<file path="src/rtl/exc_pc_ctrl_pkg.sv">
// Shared constants for the exception/PC-source controller: PC mux codes, CP0 map, ExcCodes, FSM.
package exc_pc_ctrl_pkg;

    localparam int unsigned IRQ_W     = 6;
    // Exception vector word address (byte 0x00004180); the PC mux hardcodes it.
    localparam logic [29:0] VEC_WADDR = 30'h0000_1060;

    typedef enum logic [2:0] {
        PC_NORMAL = 3'd0,
        PC_ADD    = 3'd1,
        PC_J      = 3'd2,
        PC_JR     = 3'd3,
        PC_EPC    = 3'd4,
        PC_ERROR  = 3'd5
    } pc_src_e;

    localparam logic [4:0] CP0_STATUS = 5'd12;
    localparam logic [4:0] CP0_CAUSE  = 5'd13;
    localparam logic [4:0] CP0_EPC    = 5'd14;

    localparam logic [4:0] EXC_INT = 5'd0;
    localparam logic [4:0] EXC_SYS = 5'd8;
    localparam logic [4:0] EXC_RI  = 5'd10;
    localparam logic [4:0] EXC_OV  = 5'd12;

    typedef enum logic {
        StRun   = 1'b0,
        StFlush = 1'b1
    } state_e;

endpackage

</file>
<file path="src/rtl/exc_pc_ctrl_cp0_regs.sv">
// CP0 Status/Cause/EPC storage and mfc0 read mux.
// Optional EXC_BD_EN adds the delay-slot input and the Cause.BD bit.
module exc_pc_ctrl_cp0_regs
    import exc_pc_ctrl_pkg::*;
(
    input  logic             clk_i,
    input  logic             rst_i,
    input  logic [IRQ_W-1:0] int_req_i,
    input  logic             wr_en_i,
    input  logic [4:0]       addr_i,
    input  logic [31:0]      wdata_i,
    input  logic             exc_take_i,
    input  logic [4:0]       exc_code_i,
    input  logic [29:0]      exc_pc_i,
`ifdef EXC_BD_EN
    input  logic             in_delay_slot_i,
`endif
    input  logic             eret_i,
    output logic [31:0]      rdata_o,
    output logic             ie_o,
    output logic             exl_o,
    output logic [IRQ_W-1:0] im_o,
    output logic [IRQ_W-1:0] ip_o,
    output logic [29:0]      epc_o
);

    logic             ie_q, ie_d;
    logic             exl_q, exl_d;
    logic [IRQ_W-1:0] im_q, im_d;
    logic [IRQ_W-1:0] ip_q;
    logic [4:0]       code_q, code_d;
    logic [29:0]      epc_q, epc_d;
    logic             bd_q, bd_d;

    always_comb begin
        ie_d   = ie_q;
        exl_d  = exl_q;
        im_d   = im_q;
        code_d = code_q;
        epc_d  = epc_q;
        bd_d   = bd_q;
        if (wr_en_i) begin
            case (addr_i)
                CP0_STATUS: begin
                    ie_d  = wdata_i[0];
                    exl_d = wdata_i[1];
                    im_d  = wdata_i[15:10];
                end
                CP0_CAUSE: code_d = wdata_i[6:2];
                CP0_EPC:   epc_d  = wdata_i[31:2];
                default: ;
            endcase
        end
        // Exception fields override a simultaneous mtc0; EPC is frozen while nested.
        if (exc_take_i) begin
            exl_d  = 1'b1;
            code_d = exc_code_i;
`ifdef EXC_BD_EN
            bd_d = ~exl_q & in_delay_slot_i;
            if (!exl_q) begin
                epc_d = in_delay_slot_i ? exc_pc_i - 30'd1 : exc_pc_i;
            end
`else
            bd_d = 1'b0;
            if (!exl_q) begin
                epc_d = exc_pc_i;
            end
`endif
        end else if (eret_i) begin
            exl_d = 1'b0;
        end
    end

    always_ff @(posedge clk_i or posedge rst_i) begin
        if (rst_i) begin
            ie_q   <= 1'b0;
            exl_q  <= 1'b0;
            im_q   <= '0;
            ip_q   <= '0;
            code_q <= '0;
            epc_q  <= '0;
            bd_q   <= 1'b0;
        end else begin
            ie_q   <= ie_d;
            exl_q  <= exl_d;
            im_q   <= im_d;
            ip_q   <= int_req_i;
            code_q <= code_d;
            epc_q  <= epc_d;
            bd_q   <= bd_d;
        end
    end

    always_comb begin
        rdata_o = 32'h0;
        case (addr_i)
            CP0_STATUS: rdata_o = {16'h0, im_q, 8'h0, exl_q, ie_q};
            CP0_CAUSE:  rdata_o = {bd_q, 15'h0, ip_q, 3'h0, code_q, 2'h0};
            CP0_EPC:    rdata_o = {epc_q, 2'b00};
            default:    rdata_o = 32'h0;
        endcase
    end

    assign ie_o  = ie_q;
    assign exl_o = exl_q;
    assign im_o  = im_q;
    assign ip_o  = ip_q;
    assign epc_o = epc_q;

endmodule

</file>
<file path="src/rtl/exc_pc_ctrl.sv">
// PC-source arbitration, exception/interrupt entry, eret and pipeline flush control.
// Optional EXC_BD_EN adds in_delay_slot_i for branch-delay-slot exception handling.
module exc_pc_ctrl
    import exc_pc_ctrl_pkg::*;
(
    input  logic             clk_i,
    input  logic             rst_i,
    input  logic             stall_i,
    input  logic             branch_taken_i,
    input  logic             is_j_i,
    input  logic             is_jr_i,
    input  logic             is_eret_i,
    input  logic             exc_req_i,
    input  logic [4:0]       exc_code_i,
    input  logic [29:0]      exc_pc_i,
    input  logic [IRQ_W-1:0] int_req_i,
    input  logic             cp0_we_i,
    input  logic [4:0]       cp0_addr_i,
    input  logic [31:0]      cp0_wdata_i,
`ifdef EXC_BD_EN
    input  logic             in_delay_slot_i,
`endif
    output logic [31:0]      cp0_rdata_o,
    output logic [2:0]       pc_source_o,
    output logic [29:0]      epc_out_o,
    output logic             flush_o,
    output logic             exl_o
);

    state_e           state_q;
    pc_src_e          pc_src;
    logic             flush;
    logic             exc_take;
    logic             eret_fire;
    logic             cp0_wr;
    logic             int_pend;
    logic             ie, exl;
    logic [IRQ_W-1:0] im, ip;
    logic [29:0]      epc;
    logic [4:0]       take_code;

    assign int_pend  = (|(ip & im)) & ie & ~exl;
    assign take_code = exc_req_i ? exc_code_i : EXC_INT;

    always_comb begin
        pc_src    = PC_NORMAL;
        flush     = 1'b0;
        exc_take  = 1'b0;
        eret_fire = 1'b0;
        cp0_wr    = 1'b0;
        if (state_q == StFlush) begin
            flush = 1'b1;
        end else if (exc_req_i || int_pend) begin
            // Exceptions are taken even under stall.
            exc_take = 1'b1;
            pc_src   = PC_ERROR;
            flush    = 1'b1;
            cp0_wr   = cp0_we_i;
        end else if (!stall_i) begin
            cp0_wr = cp0_we_i;
            if (is_eret_i) begin
                eret_fire = 1'b1;
                pc_src    = PC_EPC;
                flush     = 1'b1;
            end else if (is_jr_i) begin
                pc_src = PC_JR;
            end else if (is_j_i) begin
                pc_src = PC_J;
            end else if (branch_taken_i) begin
                pc_src = PC_ADD;
            end
        end
    end

    always_ff @(posedge clk_i or posedge rst_i) begin
        if (rst_i) begin
            state_q <= StRun;
        end else begin
            unique case (state_q)
                StRun:   state_q <= exc_take ? StFlush : StRun;
                StFlush: state_q <= StRun;
                default: state_q <= StRun;
            endcase
        end
    end

    exc_pc_ctrl_cp0_regs u_cp0_regs (
        .clk_i           (clk_i),
        .rst_i           (rst_i),
        .int_req_i       (int_req_i),
        .wr_en_i         (cp0_wr),
        .addr_i          (cp0_addr_i),
        .wdata_i         (cp0_wdata_i),
        .exc_take_i      (exc_take),
        .exc_code_i      (take_code),
        .exc_pc_i        (exc_pc_i),
`ifdef EXC_BD_EN
        .in_delay_slot_i (in_delay_slot_i),
`endif
        .eret_i          (eret_fire),
        .rdata_o         (cp0_rdata_o),
        .ie_o            (ie),
        .exl_o           (exl),
        .im_o            (im),
        .ip_o            (ip),
        .epc_o           (epc)
    );

    assign pc_source_o = pc_src;
    assign flush_o     = flush;
    assign exl_o       = exl;
    assign epc_out_o   = epc;

endmodule

</file>
<file path="config.mk">
export PLATFORM = ihp-sg13g2
export DESIGN_NAME = exc_pc_ctrl
export DESIGN_NICKNAME = d
export VERILOG_FILES = /design/src/rtl/exc_pc_ctrl_pkg.sv /design/src/rtl/exc_pc_ctrl_cp0_regs.sv /design/src/rtl/exc_pc_ctrl.sv
export SDC_FILE = /design/constraint.sdc
export NUM_CORES = 1
export LEC_CHECK = 0
export BUFFER_PORTS_ARGS = -buffer_cell sg13g2_buf_2
export CORE_AREA = 25 25 155 158
export CTS_BUF_LIST = sg13g2_buf_8 sg13g2_buf_16
export CTS_CLUSTER_SIZE = 5
export DETAILED_ROUTE_END_ITERATION = 10
export DIE_AREA = 0 0 180 183
export SETUP_SLACK_MARGIN = 0.3
export SYNTH_ARGS = -nofsm -noshare
export SYNTH_HDL_FRONTEND = slang
export SYNTH_SLANG_ARGS = --single-unit
</file>
<file path="constraint.sdc">
create_clock -name clk_i -period 2.55 [get_ports clk_i]
set_input_delay 0 -clock clk_i [delete_from_list [all_inputs] [get_ports clk_i]]
set_output_delay 0 -clock clk_i [all_outputs]
set_load 0.02 [all_outputs]
</file>
After elaboration in Yosys (flattened, before gate mapping) --
Index checks and enable logic that the tools add are counted. W data, S select, Z words.
Storage, ports and cells: bits in registers 50, bits of input ports 87, output and inout port bits 67, word-level logic and storage cells 57
Cells by class: equal/unequal tests 3, mux-type cells 33, bitwise gates (word level) 5, reductions and logical operators 9
Operators by type and width (count):
- $mux W30 | 4
- $pmux W32 S3 | 1
- $mux W5 | 4
- $mux W1 | 17
- $eq A5 B4 Y1 const B | 3
- $mux W3 | 4
- $and A6 B6 Y6 | 1
- $reduce_and A2 Y1 | 3
- $reduce_bool A3 Y1 | 2
- $reduce_or A6 Y1 | 1
- $mux W2 | 2
- $reduce_bool A2 Y1 | 2
- $and A1 B1 Y1 | 2
- $not A1 Y1 | 2
- $pmux W1 S2 | 1
- $logic_or A1 B1 Y1 | 1

Logic depth before layout (Yosys ltp) --
Gate-level depths: netlist of the first run.
depth in word-level cells 10, mapped depth 8, depth with buffers taken out 5

Modules after synthesis --
Synthesis of the first run repeated with hierarchy kept, for this count alone.
Second synthesis, totals: cells, all modules 309, area, all modules 4882.8 sq um
Modules (own cells, without submodules):
- exc_pc_ctrl_cp0_regs | instances 1, cells an instance 271, area an instance 4476.4 sq um, sequential area each 2400.5 sq um
- exc_pc_ctrl | instances 1, cells an instance 38, area an instance 406.4 sq um, sequential area each 49.0 sq um

Worst setup path after synthesis of the first run --
Ideal clock, no wire load.
kind flip-flop to flip-flop, start reg u_cp0_regs.exl_q (netlist: u_cp0_regs.exl_o), end reg u_cp0_regs.exl_q (netlist: u_cp0_regs.exl_o), setup time 0.119 ns, data arrival time 1.109 ns, required time 2.431 ns, setup slack 1.322 ns, stages on the path, launching flop included 6, buffers on the path 0, clock period less this slack 1.228 ns, cell sequence dfrbpq_1 > nor2b_1 > o21ai_1 > nor4_2 > mux2_1 > a21o_1
On the way: longest elaborated chain between the ends 7, elaborated cells on any way between the ends 14, classes of those cells mux: 8; bitwise: 2; reduce/logical: 4
Ends and longest elaborated chain:
- start, declared | RTL line exc_pc_ctrl_cp0_regs.sv:28 | logic exl_q, exl_d;
- start signal, assigned | RTL line exc_pc_ctrl_cp0_regs.sv:85 | exl_q <= exl_d;
- $not A1 Y1 (*) | RTL line exc_pc_ctrl.sv:42 | assign int_pend = (|(ip & im)) & ie & ~exl;
- $and A1 B1 Y1 (*) | RTL line exc_pc_ctrl.sv:42
- $logic_or A1 B1 Y1 (*) | RTL line exc_pc_ctrl.sv:53 | end else if (exc_req_i || int_pend) begin
- $mux W1 | RTL line exc_pc_ctrl.sv:53
- $mux W1 | RTL line exc_pc_ctrl.sv:51 | if (state_q == StFlush) begin
- $reduce_bool A3 Y1 (no source line) / $mux W1 (equally long branches)
- $reduce_and A2 Y1 (no source line) / $mux W1 (equally long branches)
Mark *: on every way between the ends. The rest lies on a longest branch, timed or not. A chain may end at the register's enable or synchronous reset.

Worst setup path after layout of the first run --
start reg u_cp0_regs.im_q[4] (netlist: u_cp0_regs.im_o[4]), end reg u_cp0_regs.epc_q[28] (netlist: u_cp0_regs.epc_o[28])
On the way: longest elaborated chain between the ends 10, elaborated cells on any way between the ends 12, classes of those cells mux: 7; bitwise: 3; reduce/logical: 2
Ends and longest elaborated chain:
- start, declared | RTL line exc_pc_ctrl_cp0_regs.sv:29 | logic [IRQ_W-1:0] im_q, im_d;
- start signal, assigned | RTL line exc_pc_ctrl_cp0_regs.sv:86 | im_q <= im_d;
- $and A6 B6 Y6 (*) | RTL line exc_pc_ctrl.sv:42
- $reduce_or A6 Y1 (*) | RTL line exc_pc_ctrl.sv:42
- $and A1 B1 Y1 (*) (2 in series) | RTL line exc_pc_ctrl.sv:42
- $logic_or A1 B1 Y1 (*) | RTL line exc_pc_ctrl.sv:53
- $mux W1 | RTL line exc_pc_ctrl.sv:53
- $mux W1 | RTL line exc_pc_ctrl.sv:51
- $mux W30 | RTL line exc_pc_ctrl_cp0_regs.sv:42 | if (wr_en_i) begin
- $mux W30 | RTL line exc_pc_ctrl_cp0_regs.sv:65 | if (!exl_q) begin
- $mux W30 (*) | RTL line exc_pc_ctrl_cp0_regs.sv:55 | if (exc_take_i) begin
- end signal, assigned | RTL line exc_pc_ctrl_cp0_regs.sv:89 | epc_q <= epc_d;
- end, declared | RTL line exc_pc_ctrl_cp0_regs.sv:32 | logic [29:0] epc_q, epc_d;
Marked as above.

==> impl_metrics.csv, run 1 <==
group,metric,value,unit
run_status,outcome,"complete, no violations",
routing,first_pass_iters,4,
sta,finalSetupViolCount,0,
critical_path,cp-end-kind,"register",
floorplanning,dieArea,32900,µm²
clocking,cts_buffer_depth,2,
routing,drc,0,
global_route,grtUsagemetal2,15.9,%
clocking,htree_levels,3,
global_route,grt_max_degree,9,
final_layout,area_delta_synth_final,36.8,%
final_layout,layout-drive-gt1-share,32.3,%
floorplanning,rows,34,
power,leakagePower,648,nW
final_layout,layout_commonest_cell,"buf_2",
floorplanning,io_pins,154,
sta,clock_skew,0.00249,ns
sta,finalHoldViolations,0,
routing,wl_per_cell,31.8,µm
synthesis,synthesis.nets,405,
synthesis,synthesis.area,4970,µm²
routing,drt-initial-drc-count,152,
critical_path,r2r_end,"u_cp0_regs.epc_o[28]",
clocking,cts_setup_buffers,0,
sta,min_period_over_period,64.2,%
floorplanning,coreArea,16600,µm²
power,max-vdd-ir-drop,4490,µV
global_route,antenna_found_initial,0,
synthesis,avgSynthCellArea,15.6,µm²
global_route,grt-ovfl-total,0,
critical_path,path_class,"reg -> reg",
clocking,clk_pin_slew,0.03,ns
final_layout,final_cell_mix,"buf_2, inv_1, nor3_1, dfrbpq_1, buf_1",
clocking,cts_buffers,9,
critical_path,r2r_cells,8,
global_route,grt_pass1_vias,3200,
final_layout,nFillCells,1064,
final_layout,fin_area,6800,µm²
sta,max_clock_freq,0.611,GHz
global_route,grt_util_metal3,10.7,%
min_path,hp-class,"in -> reg",
critical_path,r2r-start,"u_cp0_regs.im_o[4]",
clocking,cts_tree,"done",
place,place_hpwl,13900,µm
routing,antenna_left,0,
floorplanning,die_y,183,µm
synthesis,synth-seq-cells,50,
global_route,grt_pass1_wl,23900,µm
clocking,clock_sinks,50,
final_layout,n_antenna_cell,0,
synthesis,synth-seq-area-share,49.3,%
critical_path,worstSetupStartpointType,"register",
final_layout,nets,590,
critical_path,crit_arrival,1.67,ns
clocking,clk_latency,0.17,ns
critical_path,crit_end,"u_cp0_regs.epc_o[28]",
sta,tightest_slew,0.446,ns
sta,setup_tns,0,ns
place,place_area,6440,µm²
global_route,grt_util_all_layers,6.50,%
run,cap_violations,0,
clocking,clock-root-buffer,"buf_8",
clocking,ctsHoldBuffers,7,
critical_path,cp-startpoint,"u_cp0_regs.im_o[4]",
place,io_buffers,153,
critical_path,crit_path_max_fanout,8,
place,place_congestion,0.589,
power,power_density,401,nW/µm²
sta,fanout_violations,0,
routing,viasPerCell,5.71,
critical_path,crit_required,2.59,ns
routing,routed-via-count,2895,
global_route,grt_busiest_layer,"Metal2",
routing,routed_wl,16100,µm
floorplanning,die_x,180,µm
synthesis,synthCells,318,
synthesis,ys_warn_count,1,
synthesis,synthDistinctLibCells,27,
sta,relSlewSlack,82.2,%
floorplanning,start_util,29.9,%
global_route,use_metal4,0,%
floorplanning,nWellTaps,0,
clocking,cts_resized,0,
sta,grt_setup_unrepaired,"no",
critical_path,rrSetupSlack,0.91,ns
sta,slew_violations,0,
sta,period_minus_slack,1.64,ns
per-layer routing:
metal   part of all wire (%)  wire, µm
Metal4                   1.5       237
Metal2                    53      8600
Metal3                    45      7300
Metal5                     0         0
stage by stage:
stage               hold slack, ns  cells  power, W  worst slack (ns)  util (%)
finish                      0.0261    507   0.00272             0.913      41.0
global route                0.0192    507   0.00287             0.735      41.0
CTS                         0.0145    507   0.00275             0.909      41.0
detailed placement          0.0919    485   0.00227             0.920      38.8
global placement            0.0926    485   0.00226              1.02      38.8
floorplan                   0.0322    318   0.00191              1.32         -
cell usage after synthesis:
| cell type | number | area, µm² |
|---|---|---|
| nor4_1 | 1 | 10.9 |
| nand2b_1 | 4 | 36.3 |
| a22oi_1 | 19 | 206 |
| nor2b_1 | 4 | 36.3 |
| buf_1 | 21 | 152 |
| a221oi_1 | 30 | 435 |
| and4_1 | 1 | 14.5 |
| nor3_1 | 51 | 463 |
| nand2_2 | 1 | 10.9 |
| buf_4 | 2 | 29.0 |
| dfrbpq_1 | 50 | 2450 |
| and3_1 | 1 | 12.7 |
| a21o_1 | 3 | 38.1 |
| or3_1 | 1 | 12.7 |
| or2_1 | 2 | 18.1 |
| a21oi_1 | 9 | 81.6 |
| mux2_1 | 13 | 236 |
| nand3b_1 | 1 | 12.7 |
| or4_1 | 1 | 14.5 |
| nor2_1 | 34 | 247 |
| inv_1 | 51 | 278 |
| nor4_2 | 1 | 21.8 |
| o21ai_1 | 9 | 81.6 |
| nand2_1 | 2 | 14.5 |
| buf_2 | 4 | 36.3 |
| nand3_1 | 1 | 9.07 |
| nand4_1 | 1 | 10.9 |
worst max-delay path, cell delays in order, from the launching register on:
cell      delay [ns]
dfrbpq_1        0.19
a22oi_1         0.15
nand4_1         0.15
nand2_1         0.13
buf_1           0.17
nor2b_1         0.22
buf_1           0.19
buf_1           0.19
a221oi_1        0.10
cell type report:
class	count	area, µm²	area share [%]
sequential	50	2450	36.0
multi-input combinational	190	2020	29.8
timing repair buffer	201	1800	26.5
inverter	51	278	4.08
clock buffer	9	212	3.12
clock inverter	6	32.7	0.481
where the power goes:
group / switching, W / internal (W)
combinational: 0.000438 / 0.000322
sequential: 0.000108 / 0.00139
clock: 0.000195 / 0.000267
total: 0.000741 / 0.00198
flip-flops by register name (all words and copies together) (netlist names):
register,cells
u_cp0_regs.ip_o,6
u_cp0_regs.ie_o,1
state_q,1
u_cp0_regs.exl_o,1
u_cp0_regs.im_o,6
u_cp0_regs.code_q,5
u_cp0_regs.epc_o,30
worst min-delay path by stage:
stage / endpoint / start / cells past startpoint / slack (ns)
after detailed placement: u_cp0_regs.ip_o[1] / int_req_i[1] / 1 / 0.09
after global routing: u_cp0_regs.im_o[1] / cp0_wdata_i[11] / 2 / 0.02
after floorplan: u_cp0_regs.ip_o[0] / int_req_i[0] / 0 / 0.03
after CTS: u_cp0_regs.epc_o[9] / exc_pc_i[9] / 3 / 0.01
final: u_cp0_regs.epc_o[17] / exc_pc_i[17] / 3 / 0.03
after global placement: u_cp0_regs.ip_o[3] / int_req_i[3] / 1 / 0.09
cells by family (layout without fill, tap and decap cells):
kind of cell	Yosys count	count (layout)	synth area share, %
AND/OR/NAND/NOR	107	107	19.0
multiplexers	13	13	4.75
buffers and inverters	78	267	9.97
AO/OA/AOI/OAI	70	70	17.0
flip-flops	50	50	49.3
No activity file was read; power rests on OpenSTA's default activity.
==> inputs of run 2 (changes only) <==
==> constraint.sdc (replaced) <==
create_clock -name clk_i -period 1.6 [get_ports clk_i]
set_input_delay 0 -clock clk_i [delete_from_list [all_inputs] [get_ports clk_i]]
set_output_delay 0 -clock clk_i [all_outputs]
set_load 0.02 [all_outputs]
==> impl_metrics.csv, run 2 (synthesis results as in run 1) <==
group,metric,value,unit
routing,drc,0,
floorplanning,die_x,180,µm
final_layout,layout_commonest_cell,"buf_2",
sta,relSlewSlack,82.4,%
clocking,cts_buffer_depth,2,
power,power_density,618,nW/µm²
global_route,grt_pass1_vias,3208,
sta,finalSetupViolCount,0,
clocking,clk_latency,0.17,ns
floorplanning,die_y,183,µm
power,max-vdd-ir-drop,7460,µV
clocking,htree_levels,3,
sta,slew_violations,0,
final_layout,final_cell_mix,"buf_2, inv_1, nor3_1, dfrbpq_1, buf_1",
sta,clock_skew,0.00191,ns
clocking,clock_sinks,50,
critical_path,r2r-start,"u_cp0_regs.ip_o[4]",
floorplanning,dieArea,32900,µm²
routing,drt-initial-drc-count,137,
global_route,grt_pass1_wl,23700,µm
sta,tightest_slew,0.441,ns
critical_path,path_class,"reg -> reg",
min_path,hold_start,"exc_pc_i[14]",
global_route,grtUsagemetal2,15.6,%
routing,routed_wl,16200,µm
critical_path,cp-end-kind,"register",
global_route,grt_util_metal3,10.8,%
min_path,hp-class,"in -> reg",
sta,period_minus_slack,1.29,ns
place,place_congestion,0.583,
clocking,clock-root-buffer,"buf_8",
final_layout,fin_cells,528,
floorplanning,coreArea,16600,µm²
place,dp.cells,489,
sta,finalHoldViolations,0,
global_route,antenna_found_initial,0,
place,place_hpwl,13600,µm
global_route,grt_max_degree,9,
place,io_buffers,153,
run_status,outcome,"complete, no violations",
final_layout,area_delta_synth_final,43.7,%
sta,setup_tns,0,ns
routing,routed-via-count,3027,
routing,wl_per_cell,30.6,µm
critical_path,crit_arrival,1.32,ns
run,cap_violations,0,
sta,fanout_violations,0,
floorplanning,start_util,29.9,%
routing,antenna_left,0,
critical_path,worstSetupStartpointType,"register",
sta,min_period_over_period,80.8,%
global_route,grt-ovfl-total,0,
floorplanning,nWellTaps,0,
final_layout,layout-drive-gt1-share,36.0,%
clocking,cts_buffers,9,
sta,grt_setup_unrepaired,"yes",
final_layout,nets,611,
global_route,grt_busiest_layer,"Metal2",
global_route,grt_util_all_layers,6.47,%
floorplanning,rows,34,
routing,first_pass_iters,4,
final_layout,n_antenna_cell,0,
clocking,cts_tree,"done",
floorplanning,io_pins,154,
critical_path,crit_required,1.63,ns
critical_path,cp-startpoint,"u_cp0_regs.ip_o[4]",
clocking,clk_pin_slew,0.03,ns
critical_path,crit_path_max_fanout,8,
global_route,use_metal4,0,%
power,leakagePower,631,nW
final_layout,largest_register_ffs,30,
routing,viasPerCell,5.73,
sta,max_clock_freq,0.774,GHz
==> run 2: cell count changes in the layout (fill, tap and decap cells not counted), sizes merged <==
cell / change
buf: +21
==> run 2: layout make-up <==
type | count | area [µm²]
repair buffers | 222 | 2120
flip-flops and latches | 50 | 2450
inverters | 51 | 278
multi-input cells | 190 | 2040
clock buffers | 9 | 212
clock inverters | 6 | 32.7
fillers | 1051 | 9450
==> run 2: repair_timing <==
item                                   4_1_cts  5_1_grt
setup endpoints to repair                   34       34
endpoints found under the hold margin        7        0
setup buffers                                7       10
pin swaps                                   15       22
gates resized for setup                     14       16
hold buffers                                 7        0
==> run 2: layer usage <==
metal	up-vias	wire length, µm	share of wire (%)
Metal1	1574	-	-
Metal5	-	0	0
Metal2	1406	8600	53
Metal3	47	7410	46
Metal4	0	141	0.87
==> run 2: path summary, 6_finish.rpt <==
check | endpoint | slack [ns] | depth (start not counted)
setup reg to reg | u_cp0_regs.epc_o[25] | 0.31 | 7
max in group asynchronous | u_cp0_regs.epc_o[19] | 0.97 | 4
hold / removal | u_cp0_regs.epc_o[14] | 0.03 | 3
setup / recovery | u_cp0_regs.epc_o[25] | 0.31 | 7
min in group asynchronous | u_cp0_regs.im_o[3] | 0.15 | 2
hold reg to reg | u_cp0_regs.code_q[4] | 0.29 | 2
==> run 2: worst max-delay path, stage by stage, from the launching register on <==
cell      delay [ns]
dfrbpq_1        0.19
a22oi_1         0.13
and4_1          0.14
or4_1           0.22
a21o_2          0.17
buf_8           0.09
buf_16          0.07
a221oi_1        0.13
==> run 2: report_power, final <==
part	internal [W]	switching [W]
clock	0.000425	0.000318
sequential	0.00222	0.000181
combinational	0.000566	0.000698
==> run 2: per-stage QoR <==
stage | total power, W | utilization, % | hold slack (ns) | area (µm²) | setup slack [ns]
2_1_floorplan | 0.00304 | - | 0.0322 | 4970 | 0.372
3_3_place_gp | 0.00360 | 39.1 | 0.0924 | 6490 | 0.247
3_5_place_dp | 0.00362 | 39.1 | 0.0920 | 6490 | 0.182
4_1_cts | 0.00441 | 42.1 | 0.00821 | 6980 | 0.289
5_1_grt | 0.00464 | 43.0 | 0.0179 | 7140 | 0.181
6_report | 0.00441 | 43.0 | 0.0263 | 7140 | 0.307
==> inputs of run 3 (changes only) <==
==> constraint.sdc (replaced) <==
create_clock -name clk_i -period 1.2 [get_ports clk_i]
set_input_delay 0 -clock clk_i [delete_from_list [all_inputs] [get_ports clk_i]]
set_output_delay 0 -clock clk_i [all_outputs]
set_load 0.02 [all_outputs]
==> impl_metrics.csv, run 3 (synthesis results as in run 1) <==
group,metric,value,unit
sta,max_clock_freq,0.794,GHz
run_status,violations,"negative setup slack",
floorplanning,nWellTaps,0,
final_layout,area_delta_synth_final,50.8,%
sta,fanout_violations,0,
sta,worst_slack,-0.0602,ns
sta,finalSetupViolCount,29,
routing,wl_per_cell,30.5,µm
routing,routed_wl,16600,µm
final_layout,nets,627,
critical_path,cp-end-kind,"register",
clocking,cts_buffers,9,
routing,viasPerCell,5.54,
floorplanning,die_y,183,µm
global_route,grt-ovfl-total,0,
final_layout,fin_area,7500,µm²
routing,first_pass_iters,4,
final_layout,final_cell_mix,"buf_2, inv_1, buf_1, dfrbpq_1, nor3_1",
global_route,grt_max_degree,9,
final_layout,layout_commonest_cell,"buf_2",
sta,slew_violations,0,
sta,min_period_over_period,105,%
critical_path,path_class,"reg -> reg",
global_route,grt_pass1_wl,24200,µm
clocking,cts_tree,"done",
routing,drc,0,
critical_path,worstSetupStartpointType,"register",
sta,grt_setup_unrepaired,"yes",
floorplanning,dieArea,32900,µm²
final_layout,fin_util,45.2,%
clocking,cts_buffer_depth,2,
floorplanning,start_util,29.9,%
clocking,clk_pin_slew,0.03,ns
final_layout,n_antenna_cell,0,
run,cap_violations,0,
power,max-vdd-ir-drop,11100,µV
global_route,grt_util_all_layers,6.60,%
min_path,hp-class,"in -> reg",
final_layout,layout-drive-gt1-share,39.5,%
place,place_area,6700,µm²
routing,routed-via-count,3014,
sta,tightest_slew,0.261,ns
power,leakagePower,616,nW
sta,holdWs,0.0207,ns
sta,finalHoldViolations,0,
floorplanning,io_pins,154,
power,power_density,796,nW/µm²
floorplanning,coreArea,16600,µm²
place,place_ws,-0.126,ns
place,place_hpwl,13800,µm
clocking,htree_levels,3,
sta,clock_skew,0.00289,ns
floorplanning,rows,34,
sta,setup_tns,-0.802,ns
clocking,clock-root-buffer,"buf_8",
final_layout,largest_register_ffs,30,
place,io_buffers,153,
critical_path,crit_required,1.24,ns
place,place_congestion,0.597,
critical_path,crit_path_max_fanout,7,
final_layout,nFillCells,1033,
routing,drt-initial-drc-count,149,
critical_path,crit_arrival,1.30,ns
floorplanning,die_x,180,µm
global_route,antenna_found_initial,0,
clocking,clk_latency,0.18,ns
sta,relSlewSlack,89.6,%
global_route,grt_pass1_vias,3243,
sta,period_minus_slack,1.26,ns
run_status,outcome,"finished, violations left",
clocking,clock_sinks,50,
routing,antenna_left,0,
[run 3: cell types whose count changed in the layout (fill, tap and decap cells not counted), moves of 2 or more]
cell,delta
nor2_1,-2
nor3_2,+9
a21oi_2,+2
nor2_2,+2
a21oi_1,-2
buf_2,-2
nor3_1,-9
buf_8,+11
inv_1,-2
buf_1,+8
inv_2,+2
[run 3: path summary, 6_finish.rpt]
kind / start / to / slack [ns] / cells after the start
min in group asynchronous: rst_i / u_cp0_regs.epc_o[27] / 0.12 / 2
worst max-delay path: u_cp0_regs.ie_o / u_cp0_regs.epc_o[11] / -0.06 / 7
max in group asynchronous: rst_i / u_cp0_regs.im_o[2] / 0.71 / 4
worst min register to register: u_cp0_regs.code_q[0] / u_cp0_regs.code_q[0] / 0.30 / 2
worst max register to register: u_cp0_regs.ie_o / u_cp0_regs.epc_o[11] / -0.06 / 7
worst min-delay path: exc_pc_i[26] / u_cp0_regs.epc_o[26] / 0.02 / 3
[run 3: cell type report]
type                    count  area [µm²]  share of cell area, %
clock inverters             6        32.7                  0.436
flip-flops and latches     50        2450                   32.7
multi-input cells         190        2140                   28.5
repair buffers            238        2380                   31.7
inverters                  51         281                   3.75
clock buffers               9         212                   2.83
[run 3: timing repair]
item / 4_1_cts / 5_1_grt
pin swaps: 16 / 15
resized for setup: 25 / 29
endpoints found under the hold margin: 7 / 0
setup buffers: 9 / 6
hold buffers: 7 / 0
endpoints found under the setup margin: 68 / 74
[run 3: worst max-delay path, cell delays in order, from the launching register on]
cell	delay, ns
dfrbpq_1	0.18
nor2b_1	0.12
o21ai_1	0.12
or4_1	0.20
a21o_2	0.21
buf_1	0.09
buf_1	0.07
a221oi_1	0.12
[run 3: metal layers]
| layer | GRT usage [%] | wire, µm | share of wire (%) |
|---|---|---|---|
| Metal5 | 0 | 0 | 0 |
| Metal3 | 11.2 | 7620 | 46 |
| Metal2 | 15.7 | 8820 | 53 |
| Metal4 | 0 | 184 | 1.1 |
[run 3: stage by stage]
stage / instances / power, W
4_1_cts: 538 / 0.00594
6_report: 544 / 0.00597
2_1_floorplan: 318 / 0.00411
5_1_grt: 544 / 0.00624
3_3_place_gp: 507 / 0.00485
3_5_place_dp: 507 / 0.00489
[run 3: where the power goes]
part           internal (W)  total, W  switching, W
clock              0.000567   0.00100      0.000433
sequential          0.00296   0.00320      0.000231
combinational      0.000802   0.00177      0.000971
total               0.00433   0.00597       0.00163
